===== src/rtl/cpu_pipe_pkg.sv =====
// Shared pipeline-control types: hazard FSM states and the register-address width default.
package cpu_pipe_pkg;

    localparam int REG_ADDR_W_DEFAULT = 3;

    typedef enum logic [1:0] {
        RUN      = 2'd0,
        MUL_BUSY = 2'd1,
        HALTED   = 2'd2
    } hz_state_e;

endpackage


===== src/rtl/hazard_mul_timer.sv =====
// Multiply stall countdown: loaded at multiply start, counts down to zero, flags the final stall cycle.
module hazard_mul_timer #(
    parameter int CNT_W = 4
) (
    input  logic             clk,
    input  logic             rest,
    input  logic             load_i,
    input  logic [CNT_W-1:0] load_val_i,
    output logic             busy_o,
    output logic             last_o
);

    logic [CNT_W-1:0] cnt_q, cnt_d;

    always_comb begin
        cnt_d = cnt_q;
        if (load_i)
            cnt_d = load_val_i;
        else if (cnt_q != '0)
            cnt_d = cnt_q - 1'b1;
    end

    always_ff @(posedge clk) begin
        if (rest)
            cnt_q <= '0;
        else
            cnt_q <= cnt_d;
    end

    assign busy_o = (cnt_q != '0);
    assign last_o = (cnt_q == CNT_W'(1));

endmodule


===== src/rtl/pipeline_hazard_controller.sv =====
// Pipeline hazard controller: load-use stall, branch flush, multi-cycle multiply stall and halt.
// Define HAZARD_PERF_CNT_EN to add saturating Stall_Count / Flush_Count performance counters.
module pipeline_hazard_controller
    import cpu_pipe_pkg::*;
#(
    parameter int REG_ADDR_W = REG_ADDR_W_DEFAULT,
    parameter int MUL_CYCLES = 4
) (
    input  logic                  clk,
    input  logic                  rest,
    input  logic [REG_ADDR_W-1:0] ID_Rs,
    input  logic [REG_ADDR_W-1:0] ID_Rt,
    input  logic                  ID_UsesRs,
    input  logic                  ID_UsesRt,
    input  logic                  EX_MemRead,
    input  logic                  EX_RegWrite,
    input  logic [REG_ADDR_W-1:0] EX_Rd,
    input  logic                  EX_MulStart,
    input  logic                  EX_BranchTaken,
    input  logic                  ID_Halt,
    output logic                  PC_Write,
    output logic                  IFID_Freze,
    output logic                  IFID_Flush,
    output logic                  IDEX_Freze,
    output logic                  IDEX_Flush,
    output logic                  Mul_Done,
    output logic                  Halted
`ifdef HAZARD_PERF_CNT_EN
    ,
    output logic [15:0]           Stall_Count,
    output logic [15:0]           Flush_Count
`endif
);

    localparam int CNT_W = 4;
    localparam logic [CNT_W-1:0] MUL_LOAD = CNT_W'(MUL_CYCLES - 1);

    hz_state_e state_q, state_d;
    logic      mul_load, mul_busy, mul_last;
    logic      load_use;

    assign load_use = EX_MemRead & EX_RegWrite &
                      ((ID_UsesRs & (ID_Rs == EX_Rd)) | (ID_UsesRt & (ID_Rt == EX_Rd)));

    hazard_mul_timer #(.CNT_W(CNT_W)) u_mul_timer (
        .clk        (clk),
        .rest       (rest),
        .load_i     (mul_load),
        .load_val_i (MUL_LOAD),
        .busy_o     (mul_busy),
        .last_o     (mul_last)
    );

    always_comb begin
        state_d    = state_q;
        mul_load   = 1'b0;
        PC_Write   = 1'b1;
        IFID_Freze = 1'b0;
        IFID_Flush = 1'b0;
        IDEX_Freze = 1'b0;
        IDEX_Flush = 1'b0;
        Mul_Done   = 1'b0;
        Halted     = 1'b0;
        if (!rest) begin
            unique case (state_q)
                RUN: begin
                    // Priority: branch flush, then multiply stall, then load-use bubble.
                    if (EX_BranchTaken) begin
                        IFID_Flush = 1'b1;
                        IDEX_Flush = 1'b1;
                    end else if (EX_MulStart) begin
                        PC_Write   = 1'b0;
                        IFID_Freze = 1'b1;
                        IDEX_Freze = 1'b1;
                        mul_load   = 1'b1;
                        state_d    = MUL_BUSY;
                    end else if (load_use) begin
                        PC_Write   = 1'b0;
                        IFID_Freze = 1'b1;
                        IDEX_Flush = 1'b1;
                    end
                    if (ID_Halt && !EX_BranchTaken && !EX_MulStart)
                        state_d = HALTED;
                end
                MUL_BUSY: begin
                    PC_Write   = 1'b0;
                    IFID_Freze = 1'b1;
                    IDEX_Freze = 1'b1;
                    if (mul_last || !mul_busy) begin
                        Mul_Done = mul_last;
                        state_d  = RUN;
                    end
                end
                HALTED: begin
                    PC_Write   = 1'b0;
                    IFID_Freze = 1'b1;
                    IDEX_Flush = 1'b1;
                    Halted     = 1'b1;
                end
                default: state_d = RUN;
            endcase
        end
    end

    always_ff @(posedge clk) begin
        if (rest)
            state_q <= RUN;
        else
            state_q <= state_d;
    end

`ifdef HAZARD_PERF_CNT_EN
    logic [15:0] stall_cnt_q, stall_cnt_d;
    logic [15:0] flush_cnt_q, flush_cnt_d;

    function automatic logic [15:0] sat_inc(input logic [15:0] v, input logic en);
        if (en && (v != 16'hFFFF))
            return v + 16'd1;
        return v;
    endfunction

    always_comb begin
        stall_cnt_d = sat_inc(stall_cnt_q, !PC_Write && (state_q != HALTED));
        flush_cnt_d = sat_inc(flush_cnt_q, IFID_Flush);
    end

    always_ff @(posedge clk) begin
        if (rest) begin
            stall_cnt_q <= '0;
            flush_cnt_q <= '0;
        end else begin
            stall_cnt_q <= stall_cnt_d;
            flush_cnt_q <= flush_cnt_d;
        end
    end

    assign Stall_Count = stall_cnt_q;
    assign Flush_Count = flush_cnt_q;
`endif

endmodule


===== config.mk =====
export PLATFORM = asap7
export DESIGN_NAME = pipeline_hazard_controller
export DESIGN_NICKNAME = d
export VERILOG_FILES = /design/src/rtl/cpu_pipe_pkg.sv /design/src/rtl/hazard_mul_timer.sv /design/src/rtl/pipeline_hazard_controller.sv
export SDC_FILE = /design/constraint.sdc
export NUM_CORES = 1
export LEC_CHECK = 0
export ABC_CLOCK_PERIOD_IN_PS = 270
export BUFFER_PORTS_ARGS = -buffer_cell BUFx2_ASAP7_75t_R
export CORE_MARGIN = 2.5
export CORE_UTILIZATION = 41
export CORNER = WC
export DETAILED_ROUTE_END_ITERATION = 16
export GPL_ROUTABILITY_DRIVEN = 0
export PLACE_DENSITY = 0.74
export SLEW_MARGIN = 15
export SYNTH_ARGS = -nofsm -noshare
export SYNTH_HDL_FRONTEND = slang
export SYNTH_SLANG_ARGS = --single-unit

===== constraint.sdc =====
# times in ps, capacitances in fF
create_clock -name clk -period 270 [get_ports clk]
set_input_delay 40.5 -clock clk [delete_from_list [all_inputs] [get_ports clk]]
set_output_delay 40.5 -clock clk [all_outputs]
set_load 1 [all_outputs]

==> results of run 1 <==
==> through the flow <==
stage | std cells | power (mW) | util, %
3_3_place_gp | 119 | 0.0450 | 65.6
6_report | 124 | 0.0621 | 69.4
5_1_grt | 124 | 0.0649 | 69.4
3_5_place_dp | 119 | 0.0453 | 65.6
4_1_cts | 122 | 0.0620 | 68.1
2_1_floorplan | 59 | 0.0373 | -
==> worst reg2reg max path: stages, from the launching register on <==
cell and delay (ps):
DFFHQNx1 106, AND4x2 49, BUFx3 29, BUFx6f 25, OR4x1 51, INVx1 16
==> layer usage <==
layer	part of all wire, %	vias up	global-route usage, %
M1	-	277	-
M2	29	330	3.97
M3	52	30	6.40
M7	0	-	0
M5	11	0	1.43
M4	7.2	22	2.18
M6	0	0	0
==> layout make-up <==
cell class,count,area [um2],area share [%]
clock buffers,3,0.219,2.06
inverters,9,0.423,3.98
multi-input cells,40,4.43,41.7
flip-flops and latches,6,1.75,16.5
well taps,28,0.816,7.68
repair buffers,38,2.99,28.1
==> worst max-delay path by stage <==
| stage | from | endpoint | slack [ps] | cells after the start |
|---|---|---|---|---|
| floorplan | ID_Rs[0] | IDEX_Flush | -12 | 5 |
| global placement | EX_Rd[0] | IDEX_Flush | -47 | 6 |
| detailed placement | EX_Rd[0] | IDEX_Flush | -51 | 6 |
| CTS | state_q[1] | PC_Write | -84 | 4 |
| global route | state_q[1] | PC_Write | -97 | 4 |
| finish | state_q[1] | PC_Write | -84 | 4 |
==> flip-flops by register name, indices dropped and copies added (netlist names) <==
name,count
u_mul_timer.cnt_q,4
state_q,2
==> cell usage in the layout, fill, tap and decap left out, drive strengths merged, types with 2 or more instances in the layout <==
cell type   n
OAI21       3
AND3        6
BUF        41
NOR2        3
DFFHQN      6
AND4        5
AOI21       2
AO21        2
NAND2       3
XNOR2       6
OA211       3
OR3         2
INV         9
==> kinds of logic (layout without fill, tap and decap cells) <==
kind of cell,Yosys count,after routing
simple gates,22,22
xor+xnor,6,6
flops,6,6
buf+inv,13,50
compound gates,12,12
==> power groups by stage <==
| stage | clock network [mW] | registers [mW] | logic [mW] |
|---|---|---|---|
| global placement | 0 | 0.0237 | 0.0212 |
| floorplan | 0 | 0.0240 | 0.0133 |
| finish | 0.0161 | 0.0232 | 0.0228 |
| global route | 0.0178 | 0.0232 | 0.0239 |
| CTS | 0.0165 | 0.0232 | 0.0224 |
| detailed placement | 0 | 0.0238 | 0.0215 |
==> what timing repair did <==
action                                  CTS  global route
endpoints found under the setup margin    8            10
pin swaps                                 2             3
setup buffers                             0             3
gates resized for setup                   8             6
==> impl_results.md, run 1 <==
- Outcome: finished, violations left
- Failing checks: setup timing
- Max-slew headroom: 74.3%
- Post-Synthesis Cell Area: 6.94 um2
- Clock insertion delay at the later pin of the skew report: 52 ps
- Slowest stage delay, CP: 106 ps
- Hold_sp: rest
- Finished Cell Area: 10.6 um2
- Sequential share of power: 37.3%
- Logic pwr share: 36.8%
- RSZ-0062 raised after global routing: true
- Vias in the first global route: 661
- Psw: 0.0174 mW
- Share of cells above drive strength 1: 59.4%
- Seq/Total Area, Yosys: 25.2%
- Largest net degree at the start of global routing: 8
- Final setup TNS: -500 ps
- Reg2Reg Launch Point: state_q[1]
- XOR/XNOR Fraction of Synth Area: 13.9%
- Hold Path Class: in2reg
- Clk root buf: BUFx2
- Final setup vio count: 9
- Crit path buf inv count: 1
- Global-route wire length before repair: 285 um
- Simple-gate portion of the synthesized area: 29.8%
- CP delay by family, top: flip-flops
- Clk sink count: 6
- Grt total ovfl: 0
- Worst Setup End Kind: output pin
- IO buf count: 24
- DR vias: 659
- # IOs: 25
- Syn Inst Count: 59
- Initial DRC count: 16
- Synthesized flop and latch total: 6
- Minimum setup slack among reg-to-reg paths: -24 ps
- Starting Density: 45.3%
- Final ANT Viol Nets: 0
- P&R area growth vs syn: 53.2%
- Crit Path Category: reg2out
- Min-Delay Path Depth: 2
- Clock power share: 25.9%
- Cts-stage hold buffer count: 0
- Hpwl dp: 173 um
- Share of the synthesized area in the top cell type: 25.2%
- Peak VDD IR: 1.47 mV
- Net count, final: 116
- R2r worst-path depth: 5
- Tot GR Track Use: 2.87%
- Worst EP arrival: 313 ps
- Syn avg cell area: 0.118 um2
- Peak Freq: 2830 MHz
- Inserted Diodes: 0
- DIE AREA: 83.1 um2
- M4 routed WL: 14 um
- Internal: 0.0445 mW
- Aggregate routed wire length: 195 um
- CP Launch Type: flop
- Mapped Nets: 77
- Synth Flop Type: DFFHQNx1
- Die height: 9.11 um
- RR Endpoint: u_mul_timer.cnt_q[3]
- Fin Clk Skew: 2.18 ps
- Area contributors post-synth: DFFHQNx1 (25%), XNOR2x2 (14%), AND3x1 (7.6%)
- DRC violations left: 0
- CTS tree: built
- Via-per-instance ratio: 5.31
- Filler Cells Inserted: 99
- Cts bufs inserted: 3
- Reg clk slew, reported paths: 19 ps
- Fin crit period: 354 ps
- Drt first pass iters: 2
- Chip width: 9.11 um
- Routed length on M2: 57 um
- Worst Hold Path EP: u_mul_timer.cnt_q[1]
- Fin worst setup slack: -84.0 ps
- Most numerous cell in the Yosys netlist: INVx1
- Max Cap Violations: 0
- Max H-tree Level: 1
- Tcrit/Tclk final: 131%
- Worst slack, placed: -50.9 ps
- Area of the core: 15.3 um2
- Asr flop ratio synth: 0%
- Hold_ws: 18.2 ps
- Leakage: 139 nW
- Worst-path cell chain: AND3x1 > OR3x1 > AO21x1 > BUFx3
- Compound-Gate Fraction of Synth Area: 20.0%
- Yosys cell types: 21
- Worst-path fanout max: 6
- # rows: 14
- Switching part of the total power: 28.1%
- Largest family of logic cells by synthesized area: simple AND/OR/NAND/NOR gates
- M3 Wirelength: 102 um
- CTS Buffer Depth: 2
- Post-DP Area: 10.0 um2
- Synth top cells by count: INVx1 (8), AND3x1 (6), DFFHQNx1 (6), XNOR2x2 (6)
- Synth area leader: DFFHQNx1
- Slew Limit Fails: 0
- WP data required: 230 ps
- Max stage delay cell, worst path: DFFHQNx1
- Total of warnings raised by yosys: 1
- Worst Tran Pin Value: 82.3 ps
- WL/cell: 1.57 um
- Adder-cell share of the synthesized area: 0%
- PwrDens: 5840 nW/um2
- Hold Fails Final Rpt: 0
Power figures use the tool's default switching activity.
==> inputs of run 2 (changes only) <==
--- a/config.mk
+++ b/config.mk
@@ -5,7 +5,7 @@
 export SDC_FILE = /design/constraint.sdc
 export NUM_CORES = 1
 export LEC_CHECK = 0
-export ABC_CLOCK_PERIOD_IN_PS = 270
+export ABC_CLOCK_PERIOD_IN_PS = 320
 export BUFFER_PORTS_ARGS = -buffer_cell BUFx2_ASAP7_75t_R
 export CORE_MARGIN = 2.5
 export CORE_UTILIZATION = 41
==> constraint.sdc (replaced) <==
# times in ps, capacitances in fF
create_clock -name clk -period 320 [get_ports clk]
set_input_delay 48 -clock clk [delete_from_list [all_inputs] [get_ports clk]]
set_output_delay 48 -clock clk [all_outputs]
set_load 1 [all_outputs]
==> run 2 against run 1 <==
Effect of this change:
- the run still ends with setup timing unresolved
- sequential power is 15% lower
- wire length is 11% lower
- critical path depth stayed put
- clock skew is 1.2 ps higher
- cell count is 5.6% lower
- worst hold slack better by 7.4 ps
- sequential share of layout area is 0.96 points higher
- clock power is 17% lower
- final area is 5.5% lower
==> impl_results.md, run 2 (synthesis gave the netlist of run 1 again) <==
- Outcome: finished, violations left
- Failing checks: setup timing
- Fin crit period: 360 ps
- Peak VDD IR: 1.49 mV (+1.4%)
- Levels on crit path: 4 (unchanged)
- WP data required: 272 ps (+43 ps)
- Crit Path Category: reg2out
- Final Util: 65.6% (-3.8 points)
- RR Endpoint: u_mul_timer.cnt_q[3]
- Max Cap Violations: 0 (unchanged)
- Tot GR Track Use: 2.74% (-0.13 points)
- Worst-path cell chain: BUFx2 > AND3x1 > AO21x1 > BUFx3
- Clock insertion delay at the later pin of the skew report: 53 ps (about the same)
- Reg2Reg Launch Point: state_q[1]
- CP delay by family, top: flip-flops
- Reg clk slew, reported paths: 20 ps (about the same)
- WL/cell: 1.48 um (-6.0%)
- Hpwl dp: 157 um (-9.1%)
- P&R area growth vs syn: 44.7%
- Clk root buf: BUFx2
- Clk sink count: 6 (unchanged)
- Final setup TNS: -172 ps (+328 ps)
- Hold Path Class: in2reg
- CP startpoint: state_q[1]
- Largest registers: u_mul_timer.cnt_q: 4 flops, state_q: 2 flops
- Commonest non-fill, non-tap cell in the layout: BUFx2
- Vias in the first global route: 634 (-4.1%)
- R2r worst-path depth: 4 (-1)
- Worst Setup End Kind: output pin
- Initial DRC count: 0 (-16)
- Worst EP arrival: 312 ps (about the same)
- Final ANT Viol Nets: 0 (unchanged)
- PwrDens: 5040 nW/um2 (-14%)
- CTS tree: built
- Most frequent cells in the layout: BUFx2 (28), INVx1 (7), XNOR2x2 (6), DFFHQNx1 (6)
- Fin worst setup slack: -40.1 ps (+43.8 ps)
- Net count, final: 109 (-6.0%)
- Starting Density: 45.3% (unchanged)
- RSZ-0062 raised after global routing: true
- Via-per-instance ratio: 5.26 (-0.93%)
- Minimum setup slack among reg-to-reg paths: 38 ps (+61 ps)
- Largest net degree at the start of global routing: 8 (unchanged)
- Drt first pass iters: 1 (-1)
- Aggregate routed wire length: 173 um (-11%)
- Slew Limit Fails: 0 (unchanged)
- Inserted Diodes: 0 (unchanged)
- Max H-tree Level: 1 (unchanged)
- Finished Cell Area: 10.0 um2 (-5.5%)
- Die height: 9.11 um (unchanged)
- Fin Clk Skew: 3.41 ps (+1.23 ps)
- Share of cells above drive strength 1: 56.2% (-3.2 points)
- Post-DP Area: 9.51 um2 (-5.4%)
- Dpl cells: 112 (-5.9%)
- Worst-path fanout max: 6 (unchanged)
- CP Launch Type: flop
- Tcrit/Tclk final: 113%
- Max FFs per register: 4 (unchanged)
- DR vias: 616 (-6.5%)
- Max stage delay cell, worst path: DFFHQNx1
- IO buf count: 24 (unchanged)
- Max-slew headroom: 75.4% (+1.1 points)
- Hold Fails Final Rpt: 0 (unchanged)
- Slowest stage delay, CP: 104 ps (-2 ps)
- Chip width: 9.11 um (unchanged)
- Cts bufs inserted: 3 (unchanged)
- Layout Cells excl Fill: 117 (-5.6%)
- # rows: 14 (unchanged)
- # IOs: 25 (unchanged)
- Top reg by flops: u_mul_timer.cnt_q
- Area of the core: 15.3 um2 (unchanged)
- Final setup vio count: 7 (-2)
- Leakage: 125 nW (-10%)
- Global-route wire length before repair: 264 um (-7.4%)
- Worst Tran Pin Value: 78.6 ps (-3.68 ps)
- Grt total ovfl: 0 (unchanged)
- Capture point of the critical path: PC_Write
- CTS Buffer Depth: 2 (unchanged)
- DRC violations left: 0 (unchanged)
- Crit path buf inv count: 2 (+1)
- Cts-stage hold buffer count: 0 (unchanged)
- DIE AREA: 83.1 um2 (unchanged)
- Filler Cells Inserted: 98 (-1.0%)
- Peak Freq: 2780 MHz
## run 2: worst min path at each step
stage | start | to | slack, ps | cells after the start
3_5_place_dp | rest | u_mul_timer.cnt_q[1] | 83 | 2
6_report | rest | u_mul_timer.cnt_q[1] | 26 | 2
2_1_floorplan | rest | u_mul_timer.cnt_q[2] | 42 | 1
3_3_place_gp | rest | u_mul_timer.cnt_q[1] | 84 | 2
4_1_cts | rest | u_mul_timer.cnt_q[1] | 25 | 2
5_1_grt | rest | u_mul_timer.cnt_q[1] | 26 | 2
## run 2: report_power, final
part           leakage [nW]  total, mW  internal, mW  switching (mW)
logic                   106     0.0174        0.0103         0.00707
registers              15.8     0.0198        0.0188        0.000976
clock network          2.83     0.0134       0.00738         0.00601
## run 2: cell type report
cell class	instances	area, um2	share of cell area [%]
clock buffer	3	0.219	2.18
inverter	9	0.423	4.21
multi-input combinational	40	4.43	44.1
sequential	6	1.75	17.4
tap	28	0.816	8.13
timing repair buffer	31	2.41	23.9
## run 2: what timing repair did
action,CTS,global route
setup endpoints to repair,7,7
setup buffers,2,0
pin swaps,3,1
gates resized for setup,8,1
## run 2: through the flow
step	hold WS, ps	setup slack [ps]	total power [mW]
finish	25.6	-40.1	0.0507
floorplan	41.8	21.9	0.0313
detailed placement	82.7	-14.9	0.0369
global route	26.1	-51.5	0.0524
CTS	24.7	-41.9	0.0508
global placement	83.6	-13.1	0.0368
## run 2: worst reg2reg max path: cells and delay by family, from the launching register on
kind	cells	stage delay (ps)
buffers and inverters	2	52
flip-flops	1	104
AND/OR/NAND/NOR	2	106
## run 2: routing by layer
metal	up-vias	global-route usage (%)	wire, um	share of wire [%]
M7	-	0	0	0
M6	0	0	0	0
M5	0	3.48	32	18
M4	19	2.23	21	12
M3	30	4.41	69	40
M2	304	3.79	51	29
M1	263	-	-	-
==> inputs of run 3 (changes only) <==
--- a/config.mk
+++ b/config.mk
@@ -5,14 +5,14 @@
 export SDC_FILE = /design/constraint.sdc
 export NUM_CORES = 1
 export LEC_CHECK = 0
-export ABC_CLOCK_PERIOD_IN_PS = 320
+export ABC_CLOCK_PERIOD_IN_PS = 310
 export BUFFER_PORTS_ARGS = -buffer_cell BUFx2_ASAP7_75t_R
 export CORE_MARGIN = 2.5
 export CORE_UTILIZATION = 41
 export CORNER = WC
 export DETAILED_ROUTE_END_ITERATION = 16
 export GPL_ROUTABILITY_DRIVEN = 0
-export PLACE_DENSITY = 0.74
+export PLACE_DENSITY = 0.73
 export SLEW_MARGIN = 15
 export SYNTH_ARGS = -nofsm -noshare
 export SYNTH_HDL_FRONTEND = slang
==> constraint.sdc (replaced) <==
# times in ps, capacitances in fF
create_clock -name clk -period 310 [get_ports clk]
set_input_delay 46.5 -clock clk [delete_from_list [all_inputs] [get_ports clk]]
set_output_delay 46.5 -clock clk [all_outputs]
set_load 1 [all_outputs]
==> run 3 against run 2 <==
Effect of this change:
- the run still ends with setup timing unresolved
- count of clock-buffer cells in the layout did not move
- clock power about the same
- combinational power up 9.8%
- first-iteration DRC count is 3 higher
- die area did not move
- critical endpoint unchanged
- largest cell class unchanged
- largest power group unchanged
==> impl_results.md, run 3 (synthesis gave the netlist of run 1 again) <==
- DR vias: 631 (+2.4%)
- Final setup vio count: 7 (unchanged)
- Hold_sp: rest
- Dpl cells: 116 (+3.6%)
- Final setup TNS: -196 ps (-24.3 ps)
- Max-slew headroom: 78.4% (+3.0 points)
- Cts-stage hold buffer count: 0 (unchanged)
- Failing checks: setup timing
- Global-route wire length before repair: 291 um (+10%)
- Cts bufs inserted: 3 (unchanged)
- P&R area growth vs syn: 49.6%
- Sequential Area: 1.75 um2 (unchanged)
- Drt first pass iters: 2 (+1)
- Worst-path fanout max: 5 (-1)
- Largest registers: u_mul_timer.cnt_q: 4 flops, state_q: 2 flops
- Tot GR Track Use: 2.91% (+0.17 points)
- Logic pwr share: 36.1% (+1.7 points)
- Slew Limit Fails: 0 (unchanged)
- Reg clk slew, reported paths: 18 ps (-2 ps)
- Fin crit period: 353 ps
- Worst slack, placed: -22.4 ps (-7.51 ps)
- Net count, final: 114 (+4.6%)
- CTS Buffer Depth: 2 (unchanged)
- # IOs: 25 (unchanged)
- Psw: 0.0146 mW (+3.7%)
- R2r worst-path depth: 4 (unchanged)
- Grt total ovfl: 0 (unchanged)
- Worst Setup End Kind: output pin
- DRC violations left: 0 (unchanged)
- Min-Delay Path Depth: 2 (unchanged)
- Top reg by flops: u_mul_timer.cnt_q
- Clk sink count: 6 (unchanged)
- Hold Fails Final Rpt: 0 (unchanged)
- Clock power share: 25.4% (-1.0 points)
- Layout Cells excl Fill: 122 (+4.3%)
- WP data required: 264 ps (-9 ps)
- Minimum setup slack among reg-to-reg paths: 38 ps (about the same)
- IO buf count: 24 (unchanged)
- # rows: 14 (unchanged)
- Switching part of the total power: 27.5% (-0.27 points)
- Max Cap Violations: 0 (unchanged)
- RSZ-0062 raised after global routing: true
- Multi-input gate area: 4.42 um2 (-0.33%)
- Leakage: 132 nW (+5.7%)
- Clk root buf: BUFx2
- Max H-tree Level: 1 (unchanged)
- Most frequent cells in the layout: BUFx2 (31), BUFx3 (8)
- Reg2Reg Launch Point: state_q[0]
- Chip width: 9.11 um (unchanged)
- Max FFs per register: 4 (unchanged)
- Area of the core: 15.3 um2 (unchanged)
- RR Endpoint: u_mul_timer.cnt_q[3]
- Die height: 9.11 um (unchanged)
- Sequential share of power: 38.5% (-0.6 points)
- Hold_ws: 24.5 ps (-1.12 ps)
- Worst Hold Path EP: u_mul_timer.cnt_q[1]
- CP Launch Type: flop
- Outcome: finished, violations left
- Peak VDD IR: 1.31 mV (-12%)
- Clock insertion delay at the later pin of the skew report: 52 ps (about the same)
- Worst EP arrival: 307 ps (-6 ps)
- WL/cell: 1.52 um (+2.6%)
- Hpwl dp: 169 um (+7.5%)
- Peak Freq: 2830 MHz
- Crit Path Category: reg2out
- Via-per-instance ratio: 5.17 (-1.8%)
- Initial DRC count: 3 (+3)
- Hold Path Class: in2reg
- Inserted Diodes: 0 (unchanged)
- Internal: 0.0383 mW (+5.1%)
- Fin worst setup slack: -43.1 ps (-2.94 ps)
- Final ANT Viol Nets: 0 (unchanged)
- Commonest non-fill, non-tap cell in the layout: BUFx2
- Vias in the first global route: 685 (+8.0%)
- Share of cells above drive strength 1: 58.5% (+2.3 points)
- Final Util: 67.8% (+2.2 points)
- Filler Cells Inserted: 102 (+4.1%)
- Fin Clk Skew: 2.38 ps (-1.03 ps)
- Tcrit/Tclk final: 114%
- Aggregate routed wire length: 185 um (+6.9%)
- Largest net degree at the start of global routing: 8 (unchanged)
- DIE AREA: 83.1 um2 (unchanged)
- PwrDens: 5110 nW/um2 (+1.3%)
- CTS tree: built
- Starting Density: 45.3% (unchanged)
- Worst Tran Pin Value: 69.1 ps (-9.55 ps)
-- run 3: changes by cell type in the layout (fill, tap and decap cells not counted), sizes merged --
| cell | before | now |
|---|---|---|
| BUF | 34 | 39 |
-- run 3: repair_timing --
action | 4_1_cts | 5_1_grt
pin swaps | 3 | 0
endpoints found under the setup margin | 7 | 7
gates resized for setup | 9 | 0
setup buffers | 3 | 0
-- run 3: how the worst max path moves through the flow --
stage	start	depth (start not counted)	to
2_1_floorplan	ID_Rs[1]	5	IDEX_Flush
3_3_place_gp	EX_Rd[1]	6	IDEX_Flush
3_5_place_dp	EX_Rd[1]	6	IDEX_Flush
4_1_cts	state_q[0]	4	PC_Write
5_1_grt	state_q[0]	4	PC_Write
6_report	state_q[0]	4	PC_Write
-- run 3: power by group through the flow --
| stage | clock (mW) | sequential, mW | combinational, mW |
|---|---|---|---|
| detailed placement | 0 | 0.0209 | 0.0182 |
| global placement | 0 | 0.0209 | 0.0180 |
| global route | 0.0147 | 0.0204 | 0.0200 |
| CTS | 0.0137 | 0.0204 | 0.0193 |
| finish | 0.0135 | 0.0204 | 0.0191 |
| floorplan | 0 | 0.0209 | 0.0114 |
-- run 3: routing by layer --
layer  share of wire [%]  track usage (%)  up-vias  wire length [um]
M1                     -                -      273                 -
M4                   9.7             2.03       21                18
M5                    15             2.77        0                28
M6                     0                0        0                 0
M7                     0                0        -                 0
M3                    45             5.59       32                83
M2                    30             4.09      305                55
-- run 3: through the flow --
step,total power [mW],instance area (um2)
after detailed placement,0.0391,9.80
after global placement,0.0389,9.80
after global routing,0.0551,10.4
after floorplan,0.0323,6.94
after CTS,0.0534,10.4
final,0.0530,10.4
-- run 3: area by class of cell --
cell class | count | area share, %
inverter | 9 | 4.21
multi-input combinational | 40 | 42.6
clock buffer | 3 | 2.11
timing repair buffer | 36 | 26.4
sequential | 6 | 16.9
tap | 28 | 7.87
-- run 3: worst max-delay path, cell delays in order, from the launching register on --
cell and delay, ps:
DFFHQNx1 99, AND3x1 37, OR3x1 53, AO21x1 37, BUFx3 28
